### src/rtl/int_pkg.sv
// Shared types and defaults for the interrupt arbiter: FSM encoding and vector layout.
// Pure declarations; no logic, no latency.
package int_pkg;

  typedef enum logic [1:0] {
    ST_IDLE = 2'd0,
    ST_REQ  = 2'd1,
    ST_CLR  = 2'd2
  } state_t;

  localparam logic [31:0] VEC_BASE_DEF   = 32'h0000_0800;
  localparam logic [31:0] VEC_STRIDE_DEF = 32'h0000_0010;

  // Handler address for a source id; wraps at 32 bits.
  function automatic logic [31:0] vec_of(input logic [31:0] base,
                                         input logic [31:0] stride,
                                         input logic [31:0] id);
    return base + (stride * id);
  endfunction

endpackage

### src/rtl/int_priority_enc.sv
// Lowest-index-first finder over an N-bit vector, returning {vld, id}.
// Purely combinational; no backpressure.
module int_priority_enc #(
  parameter int N = 4,
  parameter int W = 2
) (
  input  logic [N-1:0] req_vec,
  output logic         vld,
  output logic [W-1:0] id
);

  always_comb begin
    vld = |req_vec;
    id  = '0;
    // Walk downwards so the lowest set index is the last write.
    for (int i = N - 1; i >= 0; i--) begin
      if (req_vec[i]) id = W'(i);
    end
  end

endmodule

### src/rtl/interrupt_arbiter.sv
// Masks and prioritises sampler flags, raises one registered irq (1 cycle after eligible),
// tracks nested in-service sources and pulses a one-hot clear one cycle after int_ack.
module interrupt_arbiter
  import int_pkg::*;
#(
  parameter int          NUM_SRC    = 4,
  parameter int          ID_W       = 2,
  parameter logic [31:0] VEC_BASE   = VEC_BASE_DEF,
  parameter logic [31:0] VEC_STRIDE = VEC_STRIDE_DEF
) (
  input  logic               clk,
  input  logic               rst,
  input  logic [NUM_SRC-1:0] src_ind,
  output logic [NUM_SRC-1:0] src_clr,
  input  logic               mask_we,
  input  logic [NUM_SRC-1:0] mask_wdata,
  output logic [NUM_SRC-1:0] mask,
  input  logic               gie,
  output logic               irq,
  output logic [ID_W-1:0]    irq_id,
  output logic [31:0]        irq_vec,
  input  logic               int_ack,
  input  logic               eret,
  output logic [NUM_SRC-1:0] in_service
);

  state_t             state_q, state_d;
  logic               irq_q, irq_d;
  logic [ID_W-1:0]    irq_id_q, irq_id_d;
  logic [31:0]        irq_vec_q, irq_vec_d;
  logic [NUM_SRC-1:0] src_clr_q, src_clr_d;
  logic [NUM_SRC-1:0] mask_q, mask_d;
  logic [NUM_SRC-1:0] in_service_q, in_service_d;

  logic [NUM_SRC-1:0] cand;
  logic [NUM_SRC-1:0] prio_allow;
  logic [NUM_SRC-1:0] eligible;
  logic               elig_vld;
  logic [ID_W-1:0]    elig_id;
  logic               isv_vld;
  logic [ID_W-1:0]    isv_id;
  logic [NUM_SRC-1:0] eret_clr;
  logic [NUM_SRC-1:0] ack_set;
  logic               keep_req;

  int_priority_enc #(.N(NUM_SRC), .W(ID_W)) u_isv_enc (
    .req_vec (in_service_q),
    .vld     (isv_vld),
    .id      (isv_id)
  );

  int_priority_enc #(.N(NUM_SRC), .W(ID_W)) u_elig_enc (
    .req_vec (eligible),
    .vld     (elig_vld),
    .id      (elig_id)
  );

  // Only sources of strictly higher priority than the active handler may nest.
  always_comb begin
    prio_allow = '1;
    if (isv_vld) begin
      for (int i = 0; i < NUM_SRC; i++) begin
        prio_allow[i] = (ID_W'(i) < isv_id);
      end
    end
  end

  assign cand     = src_ind & mask_q & ~in_service_q;
  assign eligible = cand & prio_allow;
  assign keep_req = gie & mask_q[irq_id_q] & src_ind[irq_id_q];

  always_comb begin
    state_d   = state_q;
    irq_d     = irq_q;
    irq_id_d  = irq_id_q;
    irq_vec_d = irq_vec_q;
    src_clr_d = '0;
    mask_d    = mask_we ? mask_wdata : mask_q;
    eret_clr  = '0;
    ack_set   = '0;

    if (eret && isv_vld) eret_clr = NUM_SRC'(1) << isv_id;

    case (state_q)
      ST_IDLE: begin
        irq_d = 1'b0;
        if (gie && elig_vld) begin
          irq_d     = 1'b1;
          irq_id_d  = elig_id;
          irq_vec_d = vec_of(VEC_BASE, VEC_STRIDE, 32'(elig_id));
          state_d   = ST_REQ;
        end
      end
      ST_REQ: begin
        if (int_ack) begin
          ack_set   = NUM_SRC'(1) << irq_id_q;
          src_clr_d = NUM_SRC'(1) << irq_id_q;
          irq_d     = 1'b0;
          state_d   = ST_CLR;
        end else if (!keep_req) begin
          irq_d   = 1'b0;
          state_d = ST_IDLE;
        end
      end
      ST_CLR: begin
        irq_d   = 1'b0;
        state_d = ST_IDLE;
      end
      default: begin
        irq_d   = 1'b0;
        state_d = ST_IDLE;
      end
    endcase

    // An eret in the same cycle as an ack retires the old handler before the new one enters.
    in_service_d = (in_service_q & ~eret_clr) | ack_set;
  end

  always_ff @(posedge clk) begin
    if (rst) begin
      state_q      <= ST_IDLE;
      irq_q        <= 1'b0;
      irq_id_q     <= '0;
      irq_vec_q    <= VEC_BASE;
      src_clr_q    <= '0;
      mask_q       <= '1;
      in_service_q <= '0;
    end else begin
      state_q      <= state_d;
      irq_q        <= irq_d;
      irq_id_q     <= irq_id_d;
      irq_vec_q    <= irq_vec_d;
      src_clr_q    <= src_clr_d;
      mask_q       <= mask_d;
      in_service_q <= in_service_d;
    end
  end

  assign irq        = irq_q;
  assign irq_id     = irq_id_q;
  assign irq_vec    = irq_vec_q;
  assign src_clr    = src_clr_q;
  assign mask       = mask_q;
  assign in_service = in_service_q;

endmodule
### config.mk
export PLATFORM = ihp-sg13g2
export DESIGN_NAME = interrupt_arbiter
export DESIGN_NICKNAME = d
export VERILOG_FILES = /design/src/rtl/int_pkg.sv /design/src/rtl/int_priority_enc.sv /design/src/rtl/interrupt_arbiter.sv
export SDC_FILE = /design/constraint.sdc
export NUM_CORES = 1
export LEC_CHECK = 0
export BUFFER_PORTS_ARGS = -buffer_cell sg13g2_buf_2
export CORE_AREA = 18 18 81 84
export CTS_CLUSTER_SIZE = 8
export DETAILED_ROUTE_END_ITERATION = 10
export DIE_AREA = 0 0 99 102
export PLACE_DENSITY = 0.79
export SLEW_MARGIN = 10
export SYNTH_ARGS = -nofsm -noshare
export SYNTH_HDL_FRONTEND = slang
export SYNTH_SLANG_ARGS = --single-unit
### constraint.sdc
create_clock -name clk -period 1.4 [get_ports clk]
set_clock_uncertainty 0.2 [all_clocks]
set_input_delay 0.28 -clock clk [delete_from_list [all_inputs] [get_ports clk]]
set_output_delay 0.28 -clock clk [all_outputs]
set_load 0.1 [all_outputs]
Yosys cells after proc, flatten, opt, wreduce, memory -nomap -nowiden. Cells that the tools add are included.

Add/sub/neg operators: 1. $lt $le $gt $ge: 4. Equal/unequal tests: 3. Shift-type cells: 2. Multiplexer cells: 24. Bitwise logic cells: 9. Reduce and logical (&&, ||, !) cells: 7.

Operators with widths (count): $mux W2 (11); $and A4 B4 Y4 (4); $mux W4 (4); $add A12 B6 Y13 const A (1); $not A4 Y4 (2); $reduce_or A4 Y1 (2); $shl A1 B2 Y4 const A (2); $mux W1 (5); $bmux W1 S2 (2); $lt A1 B2 Y1 const A (2); $or A4 B4 Y4 (1); $pmux W2 S2 (1); $reduce_and A2 Y1 (2); $lt A2 B3 Y1 const B (1); $ne A3 B3 Y1 const B (1); $and A1 B1 Y1 (2); $eq A2 B1 Y1 const B (1); $logic_and A1 B1 Y1 (2); $logic_not A2 Y1 (1); $lt A2 B2 Y1 const A (1); $ne A2 B2 Y1 const B (1); $pmux W1 S2 (1).

Register bits: 49. Bits of input ports: 14. Output and inout bits: 47. Word-level logic and storage cells: 57.

Longest topological paths before layout. Gate-level depths: netlist of run 1.

Depth in word-level cells: 12. Depth in mapped cells: 4. Gate-level depth less buffers: 4.

By module. Synthesis of run 1 repeated with hierarchy kept, for this count alone.

Cell total of the unflattened synthesis: 126. Area total of the unflattened synthesis: 1896.0 µm².

Modules (own cells, without submodules): interrupt_arbiter (times used 1, cells an instance 114, area each 1772.7 µm², seq. area each 832.8 µm²); int_priority_enc (times used 2, cells an instance 6, area each 61.7 µm², seq. area each 0.0 µm²).

Worst setup path before layout of run 1. Ideal clock, no wire load.

Path type: reg2out. Start point: reg, netlist name irq_id[0]. End point: out irq_vec[4]. Arrival: 940 ps. Data required time: 920 ps. Setup slack: -20 ps. Stages on the path, launching flop included: 2. Path buffers: 1. Cells stage by stage: dfrbpq_1 > buf_1.

RTL lines: end: declaration (RTL line interrupt_arbiter.sv:21) `output logic [31:0] irq_vec,`.

Final worst setup path of run 1.
Start point: reg irq_id_q[0] (netlist: irq_id[0]). End point: out irq_id[0].

RTL lines: start: declaration (RTL line interrupt_arbiter.sv:29) `logic [ID_W-1:0] irq_id_q, irq_id_d;`; start signal: assignment (RTL line interrupt_arbiter.sv:131) `irq_id_q <= irq_id_d;`; end: declaration (RTL line interrupt_arbiter.sv:20) `output logic [ID_W-1:0] irq_id,`.

No word-level cell between the ends.

==> impl_metrics.ini, run 1 <==
[drt]
drt_iter0_drc = 65
routed_via_density = 4.50
post-route-drc-count = 0
via_count = 742
ant_nets = 0
first_pass_iters = 4
wl_per_cell_um = 22.9
wl_um = 3780

[critical_path]
start_kind = register
critPathMaxFanout = 7
reg2reg_from = irq_id[0]
cp_data_required_time_ns = 0.92
path_buf_inv = 1
r2r-end = irq
critical_path.top_delay_family = flip-flops
crit_chain = buf_2
cp.arrival_ns = 0.75
cp_slowest_cell = dfrbpq_1
end_kind = primary output
r2r_setup_slack_ns = 0.20
slowest_delay_ns = 0.28
path_class = reg -> out
rr_worst_depth = 4

[timing]
max_slew_margin = 0.913
fmax_mhz = 815
tightest_slew_ns = 0.218
hold_viol = 0
tns_ns = 0
drv_fanout = 0
fin_crit_ns = 1.23
setup_ws_ns = 0.173
report.final.slew_viol_count = 0
setup_viol = 0
rsz0062_at_grt = no
period_share = 0.876

[global_routing]
grt_usage = 0.0564
use_metal2 = 0.147
top_usage_layer = Metal2
grt_pass1_vias = 828
antenna_found_initial = 0
metal3_usage = 0.0851
gr-usage-metal4 = 0
grt-ovfl-total = 0
grt_pass1_wl_um = 5820
grt_max_degree = 9

[die]
initial_core_util = 0.427
io_pins = 61
n_tap_cell = 0
num_rows = 17
die_x_um = 99
floorplan.core_area_mm2 = 0.00401
die_h_um = 102
die_area_mm2 = 0.0101

[synthesis]
synth_seq_cells = 17
yosys_warnings = 1
syn_avg_cell_area_um2 = 15.0
ys_seq_area_frac = 0.487
syn_area_mm2 = 0.00171
netlist_instances = 114
yosysUniqueCellTypes = 26

[place]
gp_congestion = 0.583
dp_hpwl_um = 3240
port_buffers = 30
post-place-ws_ns = 0.135

[power_and_ir_drop]
power_density_mw_per_mm2 = 559
peakVddDrop_mv = 5.67
leakage_nw = 125

[clocking]
root_buffer = buf_2
cts_resized = 0
cts_hold_buf = 0
postCtsSetupRepairBufs = 0
cts_buffer_depth = 2
clock-sinks = 17
path_clk_slew_ns = 0.06
cts_tree = built
htree_levels = 2
clock_latency_ns = 0.20
cts_buffers = 5

[layout]
multiInputGateArea_um2 = 582
seq_area_um2 = 833
drive_above_1_share = 0.248
nNetsFinal = 178
syn_to_final_growth_pct = 25.0
diodes = 0
nFillCells = 240
layout_common_cells = 35 x buf_2, 29 x tielo, 18 x tiehi
final_common_cell = buf_2

[min_path]
hold_class = in -> reg
whs_path_depth = 3
holdPathEnd = mask[1]
min_from = mask_wdata[1]

[run]
drv_cap = 0

[outcome]
status = finished, final reports clean
-- Yosys cell counts (all sizes together) --
master | number | area share
a21o | 2 | 0.015
nor4 | 4 | 0.032
inv | 7 | 0.029
mux2 | 1 | 0.011
or4 | 1 | 0.0085
or3 | 1 | 0.0074
buf | 32 | 0.14
a221oi | 1 | 0.0085
mux4 | 1 | 0.022
a21oi | 2 | 0.014
o21ai | 7 | 0.037
nand3 | 6 | 0.032
nand2 | 13 | 0.059
nand3b | 3 | 0.022
nor2 | 5 | 0.021
nor3 | 1 | 0.0053
nand2b | 6 | 0.032
dfrbpq | 17 | 0.49
tiehi | 1 | 0.0042
nor2b | 1 | 0.0053
tielo | 1 | 0.0042
and4 | 1 | 0.0085
-- layout make-up --
class                           count  area share
Sequential cell                    17       0.389
Multi-Input combinational cell     56       0.272
Tie cell                           47       0.159
Timing Repair Buffer               30       0.127
Inverter                            7      0.0229
Clock buffer                        5      0.0212
Clock inverter                      3     0.00763
-- worst max path at each step --
| stage | slack [ns] | to | depth (start not counted) | from |
|---|---|---|---|---|
| 3_3_place_gp | 0.16 | irq | 5 | src_ind[1] |
| 5_1_grt | 0.11 | irq_vec[4] | 1 | irq_id[0] |
| 6_report | 0.17 | irq_id[0] | 1 | irq_id[0] |
| 2_1_floorplan | 0.02 | irq | 4 | mask[1] |
| 3_5_place_dp | 0.13 | irq | 5 | src_ind[1] |
| 4_1_cts | 0.17 | irq_id[0] | 1 | irq_id[0] |
-- state kept, by name (all words and copies together), names as in the netlist --
signal,flops
in_service,4
irq,1
irq_id,2
mask,4
src_clr,4
state_q,2
-- power breakdown --
| group | switching (W) | internal, W |
|---|---|---|
| combinational | 0.000277 | 0.0000453 |
| sequential | 0.0000149 | 0.000669 |
| clock | 0.000111 | 0.0000772 |
| total | 0.000403 | 0.000792 |
-- logic make-up after synthesis --
group,share of synthesized area
compound gates,0.0742
buf+inv,0.164
flops,0.487
mux,0.0329
other cells,0.00848
simple gates,0.233
-- metrics by stage --
| stage | util | cells | power (W) | hold slack (ns) | cell area, µm² |
|---|---|---|---|---|---|
| after floorplan | - | 159 | 0.000986 | 0.0799 | 2040 |
| after global placement | 0.518 | 157 | 0.00101 | 0.0924 | 2080 |
| after detailed placement | 0.518 | 157 | 0.00101 | 0.0986 | 2080 |
| after CTS | 0.533 | 165 | 0.00120 | 0.0693 | 2140 |
| after global routing | 0.533 | 165 | 0.00124 | 0.0602 | 2140 |
| final | 0.533 | 165 | 0.00119 | 0.0741 | 2140 |
-- per-layer routing --
metal   vias to the layer above  routed length, µm
Metal5                        -                  0
Metal4                        0                 89
Metal3                       12               1740
Metal2                      316               1950
Metal1                      414                  -
(Power assumes the default switching activity.)
==> inputs of run 2 (changes only) <==
- ABC_AREA: not set -> 1
- CORE_AREA: 18 18 81 84 -> not set
- CORE_UTILIZATION: not set -> 46
- DIE_AREA: 0 0 99 102 -> not set
- PLACE_DENSITY: 0.79 -> 0.81
==> impl_metrics.ini, run 2 <==
[die]
initial_core_util = 0.478
die_h_um = 97.4
die_area_mm2 = 0.00949
floorplan.core_area_mm2 = 0.00374
io_pins = 61
n_tap_cell = 0
num_rows = 16
die_x_um = 97.4

[drt]
drt_iter0_drc = 46
wl_per_cell_um = 19.3
post-route-drc-count = 0
wl_metal3_um = 1440
wl_metal2_um = 2030
metal4_length_um = 152
routed_via_density = 4.43
via_count = 833
wl_um = 3620
ant_nets = 0
first_pass_iters = 4

[synthesis]
synth_ff_type = dfrbpq_1
yosys_warnings = 1
yosysTopAreaCell = dfrbpq_1
yosysTopAreaCellShare = 0.465
synth_compound_area_frac = 0.113
ys_seq_area_frac = 0.465
syn_area_mm2 = 0.00179
synthMuxAreaShare = 0
netlist_instances = 136
yosysUniqueCellTypes = 19
synth_seq_cells = 17
synth_comb_area_leader = simple AND/OR/NAND/NOR gates
syn_avg_cell_area_um2 = 13.2
synthSimpleGateAreaFrac = 0.236
synthXorXnorAreaFrac = 0
synth_commonest_cells = 33 x buf_1, 17 x dfrbpq_1, 14 x a21oi_1, 14 x nand2_1, 13 x inv_1
ys_top_cells_by_area = dfrbpq_1 47%, buf_1 13%, a21oi_1 7.1%
yosysMostFrequentCell = buf_1

[timing]
period_share = 0.862
setup_viol = 0
tightest_slew_ns = 0.218
rsz0062_at_grt = no
report.final.slew_viol_count = 0
setup_ws_ns = 0.193
hold_viol = 0
timing.hold.ws_ns = 0.0413
max_slew_margin = 0.913
tns_ns = 0
fin_crit_ns = 1.21
fmax_mhz = 828
drv_fanout = 0

[global_routing]
grt_usage = 0.0591
grt_pass1_vias = 874
grt_max_degree = 9
grt-ovfl-total = 0
antenna_found_initial = 0
grt_pass1_wl_um = 5830

[critical_path]
path_class = reg -> out
start_kind = register
crit_chain = buf_2
slowest_delay_ns = 0.28
r2r-end = irq
path_buf_inv = 1
cp_slowest_cell = dfrbpq_1
cp_data_required_time_ns = 0.92
critPathMaxFanout = 8
r2r_setup_slack_ns = 0.26
critical_path.top_delay_family = flip-flops
end_kind = primary output
cp.arrival_ns = 0.73
rr_worst_depth = 7
reg2reg_from = irq_id[0]

[min_path]
hold_class = in -> reg
holdPathEnd = state_q[0]
whs_path_depth = 2
min_from = rst

[power_and_ir_drop]
pwr-share-clk = 0.155
combPwrFrac = 0.287
leakage_nw = 104
p_switching_w = 0.000429
peakVddDrop_mv = 4.49
p_seq_frac = 0.558
p_sw_frac = 0.350
p_int_w = 0.000798
power_density_mw_per_mm2 = 551

[layout]
diodes = 0
layout_common_cells = 35 x buf_2, 29 x tielo, 18 x tiehi
final_cell_area_mm2 = 0.00223
multiInputGateArea_um2 = 626
syn_to_final_growth_pct = 24.3
drive_above_1_share = 0.239
nFillCells = 215
final_common_cell = buf_2
final_util = 0.594
nNetsFinal = 201
seq_area_um2 = 833

[clocking]
cts_buffers = 5
postCtsSetupRepairBufs = 0
cts_resized = 0
clock_latency_ns = 0.19
cts_hold_buf = 0
cts_buffer_depth = 2
cts_tree = built
htree_levels = 2
path_clk_slew_ns = 0.06
clock-sinks = 17
root_buffer = buf_2

[place]
port_buffers = 30
dp_hpwl_um = 3160
post-place-ws_ns = 0.267
dpl-instance-area_mm2 = 0.00216
gp_congestion = 0.530

[outcome]
status = finished, final reports clean

[run]
drv_cap = 0
run 2: how the worst max path moves through the flow:
| stage | start | endpoint | slack, ns | cells after the start |
|---|---|---|---|---|
| 2_1_floorplan | irq_id[0] | irq | 0.09 | 7 |
| 3_5_place_dp | src_ind[0] | irq_id[0] | 0.27 | 8 |
| 5_1_grt | irq_id[1] | irq_vec[5] | 0.11 | 1 |
| 4_1_cts | irq_id[1] | irq_vec[5] | 0.17 | 1 |
| 3_3_place_gp | gie | irq | 0.31 | 6 |
| 6_report | irq_id[0] | irq_vec[4] | 0.19 | 1 |
run 2: kinds of logic (layout without fill, tap and decap cells):
family / Yosys count / count (layout)
and+or+nand+nor: 48 / 48
other: 2 / 47
DFF: 17 / 17
AOI/OAI and AO/OA: 22 / 22
buffers and inverters: 47 / 54
run 2: final cells by class:
cell class	instances	area share
timing repair buffer	32	0.129
clock buffer	5	0.0204
sequential	17	0.374
clock inverter	3	0.00733
inverter	14	0.0350
multi-input combinational	70	0.281
tie	47	0.153
run 2: power by group through the flow:
stage / sequential, W / combinational, W / clock, W
CTS: 0.000684 / 0.000348 / 0.000198
finish: 0.000684 / 0.000352 / 0.000191
global placement: 0.000693 / 0.000344 / 0
global route: 0.000685 / 0.000371 / 0.000225
detailed placement: 0.000695 / 0.000348 / 0
floorplan: 0.000753 / 0.000258 / 0
run 2: metal layers:
layer   share of wire  GRT usage  up-vias
Metal1              -          -      463
Metal2           0.56      0.158      343
Metal3           0.40     0.0875       27
Metal4          0.042          0        0
Metal5              0          0        -
run 2: through the flow:
stage,total power (W),cells
2_1_floorplan,0.00101,181
3_3_place_gp,0.00104,180
3_5_place_dp,0.00104,180
4_1_cts,0.00123,188
5_1_grt,0.00128,188
6_report,0.00123,188
==> inputs of run 3 (changes only) <==
- PLACE_DENSITY: 0.81 -> not set
- PLACE_DENSITY_LB_ADDON: not set -> 0.1
==> impl_metrics.ini, run 3 (same netlist as run 2, synthesis figures left out) <==
[timing]
rsz0062_at_grt = no
fin_crit_ns = 1.20
period_share = 0.857
hold_viol = 0
report.final.slew_viol_count = 0
tns_ns = 0
tightest_slew_ns = 0.216
drv_fanout = 0
fmax_mhz = 834
setup_viol = 0
max_slew_margin = 0.914

[die]
n_tap_cell = 0
die_h_um = 97.4
num_rows = 16
die_x_um = 97.4
initial_core_util = 0.478
floorplan.core_area_mm2 = 0.00374
io_pins = 61
die_area_mm2 = 0.00949

[global_routing]
grt_pass1_vias = 881
grt_usage = 0.0587
grt-ovfl-total = 0
grt_pass1_wl_um = 5750
antenna_found_initial = 0
grt_max_degree = 9

[critical_path]
end_kind = primary output
critical_path.top_delay_family = flip-flops
path_class = reg -> out
crit_chain = buf_2
critPathMaxFanout = 8
path_buf_inv = 1
cp_slowest_cell = dfrbpq_1
start_kind = register
slowest_delay_ns = 0.27
cp_data_required_time_ns = 0.92
cp.arrival_ns = 0.72

[layout]
syn_to_final_growth_pct = 24.3
drive_above_1_share = 0.239
diodes = 0
layout_common_cells = 35 x buf_2, 29 x tielo, 18 x tiehi
stdcell_count = 188
final_common_cell = buf_2
final_cell_area_mm2 = 0.00223
nNetsFinal = 201

[clocking]
cts_resized = 0
cts_tree = built
htree_levels = 2
cts_hold_buf = 0
clock-sinks = 17
clock_latency_ns = 0.19
postCtsSetupRepairBufs = 0
root_buffer = buf_2
path_clk_slew_ns = 0.06
cts_buffer_depth = 2
cts_buffers = 5

[run]
drv_cap = 0

[outcome]
status = finished, final reports clean

[power_and_ir_drop]
peakVddDrop_mv = 2.95
power.total_w = 0.00123
power_density_mw_per_mm2 = 551
leakage_nw = 100

[drt]
post-route-drc-count = 0
routed_via_density = 4.39
drt_iter0_drc = 77
ant_nets = 0
via_count = 825
wl_per_cell_um = 19.9
wl_um = 3750
first_pass_iters = 7

[min_path]
hold_class = in -> reg

[place]
gp_congestion = 0.512
dpl-instance-area_mm2 = 0.00216
port_buffers = 30
placedCellCount = 180
dp_hpwl_um = 3180
==> run 3: power breakdown <==
part | switching [W] | internal [W]
registers | 0.0000148 | 0.000670
logic | 0.000301 | 0.0000510
clock network | 0.000112 | 0.0000773
total | 0.000428 | 0.000798
==> run 3: area by class of cell <==
| type | count | area, µm² |
|---|---|---|
| repair buffers | 32 | 287 |
| clock inverters | 3 | 16.3 |
| flip-flops and latches | 17 | 833 |
| inverters | 14 | 78.0 |
| tie cells | 47 | 341 |
| fillers | 232 | 1520 |
| multi-input cells | 70 | 626 |
| clock buffers | 5 | 45.4 |
==> run 3: per-layer routing <==
layer,routed length [µm],global-route usage
Metal2,2200,0.159
Metal5,0,0
Metal4,44,0
Metal3,1510,0.0855
==> run 3: final timing paths <==
| check | from | slack, ns | cells after the start | to |
|---|---|---|---|---|
| setup / recovery | irq_id[0] | 0.20 | 1 | irq_vec[4] |
| hold / removal | rst | 0.04 | 2 | irq |
| hold reg to reg | state_q[0] | 0.11 | 2 | state_q[1] |
| setup reg to reg | irq_id[0] | 0.28 | 7 | irq |
==> run 3: metrics by stage <==
step	util	hold slack [ns]	worst slack, ns
finish	0.594	0.0423	0.201
global route	0.594	0.0294	0.126
CTS	0.594	0.0398	0.188
detailed placement	0.578	0.0999	0.263
global placement	0.578	0.0926	0.301
floorplan	-	0.0809	0.0877
